$ cat src/rtl/sram_i_stream_reader_pkg.sv
// Shared constants and types for the IFM SRAM read-side stream controller.
// Sizes match the CONV datapath input-feature-map SRAM.
package sram_i_stream_reader_pkg;

  localparam int WORD_AMOUNT  = 3136;
  localparam int BIT_PER_WORD = 145;
  localparam int FIFO_DEPTH   = 4;
  localparam int ADDR_W       = $clog2(WORD_AMOUNT);
  localparam int CNT_W        = $clog2(FIFO_DEPTH + 1);

  typedef enum logic [1:0] {
    IDLE,
    READ,
    DRAIN,
    DONE
  } state_e;

endpackage

$ cat src/rtl/sram_rd_fifo.sv
// Return buffer for SRAM read data; head word is read straight from the
// register array so out_data never depends on the SRAM port.
module sram_rd_fifo
  import sram_i_stream_reader_pkg::*;
#(
  parameter int DEPTH = FIFO_DEPTH,
  parameter int WIDTH = BIT_PER_WORD,
  localparam int PW = $clog2(DEPTH),
  localparam int CW = $clog2(DEPTH + 1)
) (
  input  logic             clk,
  input  logic             rst_n,
  input  logic             push,
  input  logic [WIDTH-1:0] din,
  input  logic             pop,
  output logic [WIDTH-1:0] dout,
  output logic [CW-1:0]    count,
  output logic             full,
  output logic             empty
);

  localparam logic [PW-1:0] PMAX = PW'(DEPTH - 1);
  localparam logic [CW-1:0] CMAX = CW'(DEPTH);

  logic [WIDTH-1:0] mem [DEPTH];
  logic [PW-1:0]    wr_ptr;
  logic [PW-1:0]    rd_ptr;
  logic             pop_ok;

  assign pop_ok = pop && !empty;
  assign full   = count == CMAX;
  assign empty  = count == '0;
  assign dout   = mem[rd_ptr];

  always_ff @(posedge clk or negedge rst_n) begin
    if (!rst_n) begin
      for (int i = 0; i < DEPTH; i++) mem[i] <= '0;
      wr_ptr <= '0;
      rd_ptr <= '0;
      count  <= '0;
    end else begin
      if (push) begin
        mem[wr_ptr] <= din;
        wr_ptr <= (wr_ptr == PMAX) ? '0 : wr_ptr + 1'b1;
      end
      if (pop_ok)
        rd_ptr <= (rd_ptr == PMAX) ? '0 : rd_ptr + 1'b1;
      unique case ({push, pop_ok})
        2'b10:   count <= count + 1'b1;
        2'b01:   count <= count - 1'b1;
        default: count <= count;
      endcase
    end
  end

  // Issue throttling counts in-flight reads, so this must never fire.
  assert property (@(posedge clk) disable iff (!rst_n) !(push && full));

endmodule

$ cat src/rtl/sram_i_stream_reader.sv
// IFM SRAM read controller: walks a wrapping address range and streams
// words out over valid/ready, hiding the SRAM's one-cycle read latency.
module sram_i_stream_reader
  import sram_i_stream_reader_pkg::*;
(
  input  logic                    clk,
  input  logic                    rst_n,
  input  logic                    start,
  input  logic [ADDR_W-1:0]       base_addr,
  input  logic [ADDR_W:0]         word_cnt,
  output logic [ADDR_W-1:0]       sram_addr,
  output logic                    sram_we,
  input  logic [BIT_PER_WORD-1:0] sram_dout,
  output logic [BIT_PER_WORD-1:0] out_data,
  output logic                    out_valid,
  input  logic                    out_ready,
  output logic                    out_last,
  output logic                    busy,
  output logic                    done
);

  localparam logic [ADDR_W-1:0] LAST_ADDR = ADDR_W'(WORD_AMOUNT - 1);
  localparam logic [CNT_W:0]    DEPTH_C   = (CNT_W + 1)'(FIFO_DEPTH);

  state_e            state_q;
  state_e            state_d;
  logic [ADDR_W-1:0] ptr_q;
  logic [ADDR_W-1:0] addr_q;
  logic [ADDR_W:0]   cnt_q;
  logic [ADDR_W:0]   iss_q;
  logic [ADDR_W:0]   pop_q;
  logic              inflight_q;
  logic [CNT_W-1:0]  occ;
  logic              empty;
  logic              full;
  logic              rd_issue;
  logic              pop;
  logic              last_iss;
  logic              last_pop;

  // Reserve a slot for every read still in the SRAM pipeline.
  assign rd_issue = (state_q == READ) &&
    (({1'b0, occ} + {{CNT_W{1'b0}}, inflight_q}) < DEPTH_C);

  assign last_iss  = iss_q == cnt_q - 1'b1;
  assign last_pop  = pop_q == cnt_q - 1'b1;
  assign pop       = out_valid && out_ready;
  assign out_valid = !empty;
  assign out_last  = out_valid && last_pop;
  assign busy      = state_q != IDLE;
  assign done      = state_q == DONE;
  assign sram_we   = 1'b0;
  assign sram_addr = rd_issue ? ptr_q : addr_q;

  always_comb begin
    state_d = state_q;
    unique case (state_q)
      IDLE:  if (start) state_d = (word_cnt == '0) ? DONE : READ;
      READ:  if (rd_issue && last_iss) state_d = DRAIN;
      DRAIN: if (pop && last_pop) state_d = DONE;
      DONE:  state_d = IDLE;
      default: state_d = IDLE;
    endcase
  end

  always_ff @(posedge clk or negedge rst_n) begin
    if (!rst_n) begin
      state_q    <= IDLE;
      ptr_q      <= '0;
      addr_q     <= '0;
      cnt_q      <= '0;
      iss_q      <= '0;
      pop_q      <= '0;
      inflight_q <= 1'b0;
    end else begin
      state_q    <= state_d;
      inflight_q <= rd_issue;
      if (state_q == IDLE && start) begin
        ptr_q <= base_addr;
        cnt_q <= word_cnt;
        iss_q <= '0;
        pop_q <= '0;
      end
      if (rd_issue) begin
        addr_q <= ptr_q;
        ptr_q  <= (ptr_q == LAST_ADDR) ? '0 : ptr_q + 1'b1;
        iss_q  <= iss_q + 1'b1;
      end
      if (pop) pop_q <= pop_q + 1'b1;
    end
  end

  sram_rd_fifo u_fifo (
    .clk   (clk),
    .rst_n (rst_n),
    .push  (inflight_q),
    .din   (sram_dout),
    .pop   (pop),
    .dout  (out_data),
    .count (occ),
    .full  (full),
    .empty (empty)
  );

endmodule
$ cat config.mk
export PLATFORM = ihp-sg13g2
export DESIGN_NAME = sram_i_stream_reader
export DESIGN_NICKNAME = d
export VERILOG_FILES = /design/src/rtl/sram_i_stream_reader_pkg.sv /design/src/rtl/sram_rd_fifo.sv /design/src/rtl/sram_i_stream_reader.sv
export SDC_FILE = /design/constraint.sdc
export NUM_CORES = 1
export LEC_CHECK = 0
export BUFFER_PORTS_ARGS = -buffer_cell sg13g2_buf_2
export CAP_MARGIN = 10
export CORE_ASPECT_RATIO = 1.1
export CORE_UTILIZATION = 30
export DETAILED_ROUTE_END_ITERATION = 12
export GPL_TIMING_DRIVEN = 0
export PLACE_DENSITY = 0.46
export SYNTH_ARGS = -nofsm -noshare
export SYNTH_HDL_FRONTEND = slang
export SYNTH_SLANG_ARGS = --single-unit
$ cat constraint.sdc
create_clock -name clk -period 3.2 [get_ports clk]
set_clock_uncertainty 0.2 [all_clocks]
set_input_delay 0.32 -clock clk [delete_from_list [all_inputs] [get_ports clk]]
set_output_delay 0.32 -clock clk [all_outputs]
set_load 0.03 [all_outputs]
# --- After elaboration in Yosys (flattened, before gate mapping) ---
# Index checks and enable logic that the tools add are counted.
totals:
  reg_bits: 653
  in_bits: 174
  out_inout_bits: 162
  elab_cells: 80
classes:
  add_sub_neg: 9
  order_cmp: 4
  eq_ne: 13
  n_mux: 21
  n_bitwise: 2
  n_reduce_logical: 17
ops:
  columns: ["operator", "n"]
  rows:
  - ["580-bit bitwise mux", 1]
  - ["145-bit 2-to-1 mux", 3]
  - ["145-bit binary-select mux with 2-bit select", 1]
  - ["145-bit demux with 2-bit select", 1]
  - ["12-bit 2-to-1 mux", 4]
  - ["13-bit 2-to-1 mux", 3]
  - ["13-bit by 1-bit adder with 13-bit output, second input constant", 2]
  - ["13-bit equality test", 2]
  - ["13-bit zero test", 1]
  - ["13-bit by 1-bit subtractor with 13-bit output, second input constant", 1]
  - ["12-bit by 1-bit adder with 12-bit output, second input constant", 1]
  - ["12-bit equality test, second input constant", 1]
  - ["2-bit 2-to-1 mux", 6]
  - ["2-bit equality test, second input constant", 5]
  - ["1-bit logical AND", 8]
  - ["2-bit case mux with 4 select lines", 1]
  - ["2-bit nonzero test", 4]
  - ["3-bit greater-or-equal comparator, second input constant", 2]
  - ["2-bit NOT with 3-bit output", 2]
  - ["3-bit case mux with 2 select lines", 1]
  - ["2-bit by 1-bit adder with 2-bit output, second input constant", 2]
  - ["3-bit by 1-bit adder with 4-bit output", 1]
  - ["2-bit by 1-bit equality test with 1-bit output, second input constant", 2]
  - ["4-bit by 3-bit < comparator with 1-bit output, second input constant", 1]
  - ["other kinds (9)", 10]

# --- Longest topological paths before layout ---
# Gate-level depths: netlist of the first run.
logic_depth:
  word_depth: 6
  mapped_depth: 12
  ltp_nobuf: 8

# --- Modules after synthesis ---
# From an unflattened synthesis of the first run, not the netlist that was laid out.
hier_totals:
  hier_cells: 1914
  area_unflattened_um2: 55474.9
modules_own_cells:
  columns: ["module", "instances", "cells_per_inst", "area_per_inst_um2"]
  rows:
  - ["sram_rd_fifo", 1, 1453, 48230.3]
  - ["sram_i_stream_reader", 1, 461, 7244.6]

# --- Worst setup path before layout of the first run ---
# No wires, ideal clock.
synth_path:
  path_type: "register to output"
  start: "register cnt_q[1]"
  end: "output out_last"
  t_arrival_ps: 1237
  required_time_ps: 2680
  setup_slack_ps: 1443
  path_stages_with_launch: 10
  n_path_buf: 3
  cell_sequence: "dfrbpq_1 > buf_8 > or4_1 > buf_4 > buf_4 > nor2_1 > xnor2_1 > a221oi_1 > nor2b_1 > and4_1"
synth_via:
  elab_chain_len: 3
synth_rtl:
  columns: ["item", "line", "rtl"]
  rows:
  - ["from (decl)", "sram_i_stream_reader.sv:29", "logic [ADDR_W:0] cnt_q;"]
  - ["from (signal assigned)", "sram_i_stream_reader.sv:80", "cnt_q <= word_cnt;"]
  - ["13-bit by 1-bit subtractor with 13-bit output", "sram_i_stream_reader.sv:46", "assign last_pop = pop_q == cnt_q - 1'b1;"]
  - ["13-bit equality test", "sram_i_stream_reader.sv:46", null]
  - ["1-bit logical AND", "sram_i_stream_reader.sv:49", "assign out_last = out_valid && last_pop;"]
  - ["to (decl)", "sram_i_stream_reader.sv:17", "output logic out_last,"]
# No other way between the ends.

# --- Worst setup path in the final report of the first run ---
layout_path:
  start: "register u_fifo.rd_ptr[0]"
  end: "output out_data[119]"
layout_via:
  elab_chain_len: 4
layout_rtl:
  columns: ["item", "line", "rtl"]
  rows:
  - ["from (decl)", "sram_rd_fifo.sv:27", "logic [PW-1:0] rd_ptr;"]
  - ["from (signal assigned)", "sram_rd_fifo.sv:47", "rd_ptr <= (rd_ptr == PMAX) ? '0 : rd_ptr + 1'b1;"]
  - ["2-bit NOT with 3-bit output (not written as such)", "sram_rd_fifo.sv:33", "assign dout = mem[rd_ptr];"]
  - ["145-bit binary-select mux with 2-bit select", "sram_rd_fifo.sv:33", null]
  - ["145-bit 2-to-1 mux (not written as such) (2 in a row)", "sram_rd_fifo.sv:33", null]
  - ["to (decl)", "sram_i_stream_reader.sv:14", "output logic [BIT_PER_WORD-1:0] out_data,"]
# No other way between the ends. The select of a mux whose other input is x is not followed.

==> metrics.txt, run 1 <==
syn_nets between 2000 and 2500; Syn Inst Count around 1900; Buffers & Inverters on Critical Path 6; Reg-to-Reg End u_fifo.mem[566]; CTS buffer count 99; Nets 2929; initial antenna violation count 0; detailed placement HPWL between 90000 and 100000 um; gr ovfl total 0; maxcap violations 0; status complete, but fails checks; placement row count 116; f_max roughly 350 MHz; Critical Path Stages 7; I/O Pins between 300 and 400; Synth cell types 36; Final Cycle Share around 89%; most frequent CP cell buf_1; Root Buffer buf_16; Cell Area, Synth ~54000 um2; reg2reg path depth 10; Area contributors post-synth dfrbpq_1 (60%), mux2_1 (21%), mux4_1 (10%); DR WL Metal3 between 50000 and 60000 um; CP Launch Type flop; routed length per instance approximately 45 um; CP required 2.68 ns; floorplan die width roughly 440 um; Final Cell Area about 66000 um2; RePlAce Congestion 0.508; Avg Inst Size Synth between 20 and 30 um2; Hold Path Class flop to flop; vias in the first global route between 20000 and 25000; clk buf depth 3; number of remaining DRC errors 0; Post-Route WL around 120000 um; post-CTS resize count 0; Clock Latency Late Sink 0.35 ns; router iterations before antenna repair 4; die area ~210000 um2; unrepaired setup endpoints after global routing false; initial core utilization around 30%; post-cts hold buffer count 171; max-fanout violation count 1; Yosys reg bits 653; slowest CP cell buf_1; initial DRC count roughly 630; # clock sinks 653; most frequent cells in the layout dfrbpq_1 (653), mux2_1 (610), buf_1 (362); sequential fraction of the synthesis area approximately three fifths; worst slew pin tran around 0.51 ns; IO Port Bufs around 330; YS warnings 1; Area growth syn-to-layout 23.6%; top cell family by delay on the critical path buffers and inverters; vias approximately 18000; Synth Flop Type dfrbpq_1; CTS tree done; leakage 7.45 uW; die height between 400 and 500 um; Tot GR Track Use under 10%; drt via density 6.64; worst path cell trace buf_1 -> buf_2 -> buf_1 -> buf_1 -> buf_1 -> mux4_1 -> buf_2; cell taking the most area after synthesis dfrbpq_1; wire length of the first global-routing pass about 180000 um; postcts setup bufs 0; largest net degree at the start of global routing 17; Metal2 WL ~65000 um; r2r setup slk between 0.6 and 0.7 ns; Fin Setup TNS 0 ns; Slew headroom around four fifths; Final WS setup 0.354 ns; Hold Crit Start addr_q[1]; WP data arrival 2.33 ns; slowest stage delay, CP slightly above 0.4 ns; critical path class flop to output pin; most common cell after layout, fill and taps aside dfrbpq_1; violated checks fanout limit; core outline area 176000 um2; Tap Count 0; Setup-failing EPs final 0; Yosys top cell area share roughly three fifths; placed cell areas between 50000 and 60000 um2; wire length on Metal4 970 um; Final min period approximately 2.8 ns; endpoint class of the critical path output pin; Worst VDD drop around 6.3 mV; CP Max Fanout 8; pre-CTS setup slack a little over 0.5 ns; worst hold endpoint addr_q[1]; Final Core Density 37.5%; Routed Antenna Nets 0; clk slew on worst S/H paths ~0.02 ns; share of cells above drive strength 1 ~18%; R2R Path Start inflight_q; hold path cells 2; max-slew violations 0; pwr dens 601 nW/um2; htree depth 4; Filler cells around 10000; Final Hold Viols 0
## where the power goes
group / internal (uW) / switching, uW
Sequential: 16600 / 1280
Combinational: 7240 / 6860
Clock: 5140 / 2600
Total: 29000 / 10700
## layer usage
metal | global-route usage [%] | share of wire, % | vias up
Metal5 | 0 | 0 | -
Metal4 | 0.0591 | 0.78 | 0
Metal3 | 13.1 | 48 | 116
Metal2 | 17.8 | 52 | 8838
Metal1 | - | - | 9438
## kinds of logic (layout without fill, tap and decap cells)
kind of cell	Yosys count	count (layout)	share of synthesized area, %
AND/OR/NAND/NOR	184	184	3.23
AO/OA/AOI/OAI	91	91	1.69
buffers and inverters	206	1052	3.40
other	1	4	0.0136
multiplexers	755	755	31.0
XOR/XNOR	32	32	0.868
flip-flops	653	653	59.8
## through the flow
step           hold slack, ns  instances  power (uW)
6_report               0.0936       2771       39800
4_1_cts                0.0446       2768       40300
3_5_place_dp           0.0885       2483       32300
3_3_place_gp           0.0814       2256       32000
5_1_grt                0.0711       2768       41600
2_1_floorplan          0.0741       1922       27300
## layout make-up
cell class                      instances  area, um2  area share, %
Sequential cell                       653      32000           48.4
Tie cell                                1       7.26         0.0110
Clock buffer                          114       5150           7.79
Multi-Input combinational cell       1062      19700           29.8
Timing Repair Buffer                  732       7470           11.3
Antenna cell                            3       16.3         0.0247
Inverter                               21        114          0.173
Buffer                                185       1700           2.58
## worst max path at each step
| stage | from | to | slack (ns) |
|---|---|---|---|
| detailed placement | inflight_q | u_fifo.mem[462] | 0.52 |
| floorplan | cnt_q[1] | out_last | 1.44 |
| global route | u_fifo.rd_ptr[0] | out_data[119] | 0.07 |
| finish | u_fifo.rd_ptr[0] | out_data[119] | 0.35 |
| CTS | u_fifo.rd_ptr[0] | out_data[119] | 0.17 |
| global placement | rst_n | u_fifo.mem[63] | -5.80 |
## worst min-delay path, cell delays in order (launching register included)
cell and delay, ns:
dfrbpq_1 0.16, nand2_1 0.03, o21ai_1 0.06
## state kept, by name, indices dropped and copies added, names as in the netlist
register / cells
cnt_q: 13
pop_q: 13
state_q: 2
ptr_q: 12
iss_q: 13
u_fifo.mem: 580
u_fifo.wr_ptr: 2
u_fifo.count: 3
inflight_q: 1
addr_q: 12
u_fifo.rd_ptr: 2
## cells in the mapped netlist, drive strengths merged (7+ instances only)
cell    number
dfrbpq     653
mux2       610
buf        185
mux4       145
o21ai       57
nand2       37
nand3       30
nor2        30
inv         21
xnor2       20
a21oi       14
xor2        12
nor3        11
a221oi      10
and2        10
nor2b       10
or3          9
nand4        8
or2          8
and4         7
Power figures use the tool's default switching activity.
==> inputs of run 2 (changes only) <==
GPL_TIMING_DRIVEN = 1   (was 0)
HOLD_SLACK_MARGIN = 0.12   (was default)
==> run 2 against run 1 <==
  * The run still ends with fanout limit unresolved
  * Core utilization grew 0.27 points
  * Global-route usage shrank 0.71 points
  * Setup slack gained 0.28 ns
  * Die area is the same
  * Combinational power is essentially flat
  * Clock power shrank 0.8%
  * First-iteration DRC count grew 11%
  * Sequential cell count is the same
  * Critical path depth is the same
  * Critical endpoint is now u_fifo.mem[351]
  * Highest routed layer is now Metal5
==> metrics.txt, run 2 (synthesized netlist as in run 1, its figures left out) <==
clk slew on worst S/H paths 0.03 ns; leakage between 7 and 8 uW; Post-Route WL 114000 um; top cell family by delay on the critical path buffers and inverters; maxcap violations 0; Combinational Power Share between 30% and 40%; endpoint class of the critical path flop; Clock Latency Late Sink between 0.3 and 0.4 ns; Metal2 WL ~59000 um; Routed Antenna Nets 0; Area growth syn-to-layout 24.5%; drt via density 6.59; slowest stage delay, CP around 0.52 ns; wire length of the first global-routing pass 169000 um; violated checks fanout limit; wire length on Metal4 around 600 um; largest net degree at the start of global routing 17; Final WS setup ~0.63 ns; Hold Path Class flop to flop; placed cell count about 2400; Setup-failing EPs final 0; worst slew pin tran around 0.78 ns; clk buf depth 3; switching pwr between 10000 and 15000 uW; # clock sinks 653; vias in the first global route roughly 21000; initial DRC count around 700; initial core utilization a little under a third; CP Launch Type flop; number of remaining DRC errors 0; max-slew violations 0; initial antenna violation count 1; DR WL Metal3 approximately 54000 um; Buffers & Inverters on Critical Path 4; RePlAce Congestion about 0.52; worst path cell trace nand2_1 -> nor2_1 -> buf_2 -> buf_1 -> buf_1 -> mux2_1 -> dlygate4sd3_1; sw frac about a quarter; max reg flops 580; CTS buffer count 99; CTS tree done; gr ovfl total 0; share of cells above drive strength 1 17.8%; unrepaired setup endpoints after global routing false; htree depth 4; detailed placement HPWL ~84000 um; critical path class flop to flop; routed length per instance around 41 um; placement row count about 120; internal cell power 29400 uW; IO Port Bufs approximately 330; max-fanout violation count 1; CP required between 3 and 4 ns; Tap Count 0; Final Hold Viols 0; Fin Setup TNS 0 ns; Slew headroom about 70%; slowest CP cell nor2_1; router iterations before antenna repair 4; Final min period around 2.6 ns; post-cts hold buffer count approximately 270; die height about 480 um; pwr dens ~600 nW/um2; diodes inserted 0; die area around 210000 um2; Non-Filler Instances between 2000 and 3000; f_max 390 MHz; Final Cycle Share roughly four fifths; most common cell after layout, fill and taps aside dfrbpq_1; WP data arrival 2.60 ns; placed cell areas 57200 um2; floorplan die width around 440 um; Root Buffer buf_16; Worst VDD drop between 6 and 7 mV; Final Core Density between 30 and 40%; most frequent CP cell buf_1; post-CTS resize count 0; status complete, but fails checks; vias about 18000; most frequent cells in the layout dfrbpq_1 (653), mux2_1 (610), buf_2 (366); Nets slightly below 3000; postcts setup bufs 0; sequential power share between 40% and 50%; pre-CTS setup slack approximately 0.9 ns; Clock Power Share roughly a fifth; Tot GR Track Use around 7.0%; Top reg by flops u_fifo.mem; CP Max Fanout 8; Final Cell Area between 60000 and 70000 um2; core outline area 176000 um2; I/O Pins between 300 and 400
-- run 2: path summary, 6_finish.rpt --
path / end / from / slack, ns / cells after the start
max: u_fifo.mem[351] / u_fifo.wr_ptr[0] / 0.63 / 7
min: u_fifo.mem[17] / u_fifo.mem[17] / 0.11 / 1
max reg2reg: u_fifo.mem[351] / u_fifo.wr_ptr[0] / 0.63 / 7
min reg2reg: u_fifo.mem[17] / u_fifo.mem[17] / 0.11 / 1
max in group asynchronous: u_fifo.count[1] / rst_n / 1.71 / 5
min in group asynchronous: u_fifo.mem[470] / rst_n / 0.27 / 2
-- run 2: through the flow --
step / hold slack [ns] / total power [uW]
2_1_floorplan: 0.0741 / 27300
3_3_place_gp: 0.0814 / 31400
3_5_place_dp: 0.0870 / 31600
4_1_cts: 0.120 / 40200
5_1_grt: 0.125 / 41600
6_report: 0.115 / 39800
-- run 2: worst reg2reg max path, stage delays in order (launching register included) --
cell,delay [ns]
dfrbpq_1,0.22
nand2_1,0.09
nor2_1,0.52
buf_2,0.25
buf_1,0.24
buf_1,0.32
mux2_1,0.23
dlygate4sd3_1,0.39
-- run 2: per-layer routing --
metal	share of wire [%]	global-route usage, %	vias up
Metal1	-	-	9376
Metal5	0.012	0	-
Metal4	0.51	0.00591	2
Metal3	47	11.9	92
Metal2	52	16.2	8672
-- run 2: power by group through the flow --
stage / combinational, uW / sequential [uW] / clock, uW
final: 14000 / 18100 / 7690
after global placement: 13300 / 18200 / 0
after detailed placement: 13300 / 18200 / 0
after CTS: 14300 / 18100 / 7790
after floorplan: 9750 / 17500 / 0
after global routing: 15100 / 18400 / 8090
-- run 2: cell type report --
type	instances	area, um2
Tie cell	1	7.26
Timing Repair Buffer	902	9680
Clock buffer	113	5130
Multi-Input combinational cell	1062	19700
Inverter	21	114
Fill cell	10380	110000
Sequential cell	653	32000
Clock inverter	2	12.7
==> inputs of run 3 (changes only) <==
ABC_AREA = 1   (was default)
PLACE_DENSITY = 0.48   (was 0.46)
clock period = 2.3 ns   (was 3.2 ns; I/O delays follow)
==> run 3 against run 2 <==
  * The flow still finishes with violations (fanout limit)
  * Sequential cell count unchanged
  * Hold slack improved by 0.0011 ns
  * Final cell count increased by 77%
  * First-iteration DRC count increased by 70%
  * Sequential share of layout area decreased by 7.0 points
  * Global-route usage increased by 1.2 points
  * Critical path depth increased by 7
  * Largest cell class unchanged
  * Highest routed layer is now Metal4
==> metrics.txt, run 3 <==
initial antenna violation count 0; wire length on Metal4 between 1000 and 1500 um; Post-Route WL between 100000 and 150000 um; Root Buffer buf_16; Final WS setup approximately 0.037 ns; initial core utilization between 30% and 40%; Syn Inst Count between 3000 and 4000; Final min period approximately 2.3 ns; number of remaining DRC errors 0; routed length per instance roughly 28 um; worst path cell trace inv_1 -> nand4_1 -> buf_2 -> nor3_2 -> nand3_1 -> nor2_2 -> nand2_2 -> nand2_2 -> nand2_1 -> nand2_1 -> nand3_1 -> nor2b_2 -> and3_2 -> buf_8; slowest stage delay, CP approximately 0.18 ns; CP Max Fanout 4; Slew headroom about nine tenths; core outline area ~180000 um2; Cell Area, Synth 54300 um2; count leader, synth nand2_1; Tap Count 0; f_max approximately 440 MHz; Final Cycle Share 98.4%; Routed Antenna Nets 0; CP Launch Type flop; diodes inserted 0; Synth Flop Type dfrbpq_1; Synth cell types 32; detailed placement HPWL about 96000 um; Area growth syn-to-layout 43.5%; Nets between 5000 and 6000; placement row count about 120; Avg Inst Size Synth 16.0 um2; Worst VDD drop around 14 mV; die area 212000 um2; WP data arrival ~1.8 ns; max reg flops 580; IO Port Bufs between 300 and 400; critical path class flop to output pin; Yosys top cell area share between 50 and 60%; htree depth 4; Filler cells approximately 11000; vias ~28000; initial DRC count about 1200; most common cell after layout, fill and taps aside nand2_1; CTS tree done; Final Hold Viols 0; clk slew on worst S/H paths about 0.030 ns; Non-Filler Instances 4882; largest net degree at the start of global routing 17; Tot GR Track Use about 8.2%; Hold Path Class flop to flop; leakage 6.96 uW; syn_nets 3560; DR WL Metal3 between 60000 and 70000 um; vias in the first global route roughly 30000; violated checks fanout limit; floorplan die width ~440 um; die height about 480 um; Final Core Density a little over two fifths; CTS buffer count 99; Clock Latency Late Sink ~0.35 ns; Setup-failing EPs final 0; top cell family by delay on the critical path simple AND/OR/NAND/NOR gates; RePlAce Congestion roughly 0.53; I/O Pins 336; wire length of the first global-routing pass about 210000 um; cell taking the most area after synthesis dfrbpq_1; # clock sinks about 650; unrepaired setup endpoints after global routing true; Yosys reg bits about 650; CP required between 1.5 and 2 ns; most frequent cells after synthesis nand2_1 (962), dfrbpq_1 (653), o21ai_1 (639); Area contributors post-synth dfrbpq_1 (59%), nand2_1 (13%), o21ai_1 (11%); router iterations before antenna repair 4; share of cells above drive strength 1 a little over an eighth; drt via density about 5.8; endpoint class of the critical path output pin; most frequent cells in the layout nand2_1 (951), dlygate4sd3_1 (780), dfrbpq_1 (648); sequential fraction of the synthesis area 58.9%; pre-CTS setup slack between 0.15 and 0.2 ns; WHS 0.116 ns; pwr dens approximately 710 nW/um2; slowest CP cell dfrbpq_1; status complete, but fails checks; clk buf depth 3; Top reg by flops u_fifo.mem; YS warnings 1; gr ovfl total 0; Buffers & Inverters on Critical Path 3; Metal2 WL 73000 um; max-fanout violation count 1; maxcap violations 0; placed cell count around 4000; worst slew pin tran between 0.2 and 0.3 ns; max-slew violations 0
run 3: changes by cell type after synthesis, sizes merged, moves of 10 or more:
cell and delta:
mux2 -609, buf +73, nand2 +932, mux4 -145, o21ai +582, a21oi +310
a221oi -10, and2 -10, inv +216, nor2 +39, a22oi +148
run 3: where the power goes:
| part | internal, uW | switching [uW] | total [uW] |
|---|---|---|---|
| sequential | 22400 | 1610 | 24000 |
| clock | 7130 | 3640 | 10800 |
| combinational | 10600 | 10200 | 20800 |
| total | 40100 | 15500 | 55600 |
run 3: stage by stage:
stage / instance area (um2) / power [uW] / setup TNS, ns
final: 77900 / 55600 / 0
after detailed placement: 59700 / 38800 / 0
after floorplan: 54300 / 32800 / 0
after global routing: 77900 / 58500 / -0.292
after CTS: 77800 / 55600 / -0.105
after global placement: 59700 / 38700 / 0
run 3: area by class of cell:
cell class                      count  area [um2]  share of cell area [%]
Tie cell                            1        7.26                 0.00931
Inverter                          237        1340                    1.71
Timing Repair Buffer             1639       20400                    26.2
Sequential cell                   653       32000                    41.1
Clock buffer                      113        5130                    6.58
Multi-Input combinational cell   2237       19100                    24.5
Clock inverter                      2        12.7                  0.0163
run 3: path summary, 6_finish.rpt:
path / start / endpoint / slack, ns / cells after the start
min: cnt_q[7] / cnt_q[7] / 0.12 / 2
min in group asynchronous: rst_n / u_fifo.mem[421] / 0.53 / 3
max: cnt_q[2] / out_last / 0.04 / 14
min reg2reg: cnt_q[7] / cnt_q[7] / 0.12 / 2
max in group asynchronous: rst_n / u_fifo.mem[468] / 0.79 / 5
max reg2reg: ptr_q[0] / ptr_q[10] / 0.16 / 19
run 3: worst register-to-register path, stage by stage (launching register included):
cell	delay, ns
dfrbpq_1	0.20
nand4_1	0.11
buf_2	0.11
nor2_1	0.08
inv_1	0.07
nor2_2	0.09
inv_2	0.04
nor2_1	0.07
inv_2	0.05
nor2_2	0.07
inv_1	0.05
nor2_1	0.06
inv_1	0.06
nor2_2	0.06
inv_2	0.04
nor2_2	0.07
inv_1	0.04
a22oi_1	0.09
a21oi_1	0.07
dlygate4sd3_1	0.38
run 3: cells by family (layout without fill, tap and decap cells):
| kind of cell | Yosys count | count (layout) | share of synthesized area [%] |
|---|---|---|---|
| AND/OR/NAND/NOR | 1090 | 1090 | 15.0 |
| other | 1 | 1 | 0.0134 |
| buffers and inverters | 495 | 1991 | 6.10 |
| XOR/XNOR | 28 | 28 | 0.748 |
| multiplexers | 1 | 1 | 0.0334 |
| flip-flops | 653 | 653 | 58.9 |
| AO/OA/AOI/OAI | 1118 | 1118 | 19.2 |
run 3: layer usage:
metal	track usage, %	up-vias	share of wire [%]
Metal3	13.5	195	45
Metal1	-	14789	-
Metal4	0	0	0.89
Metal5	0	-	0
Metal2	19.8	13157	54
run 3: timing repair:
item | CTS | global route
setup buffers | 16 | 10
hold endpoints to repair | 637 | 0
pin swaps | 6 | 12
hold buffers | 780 | 0
resized for setup | 14 | 35
endpoints found under the setup margin | 132 | 131
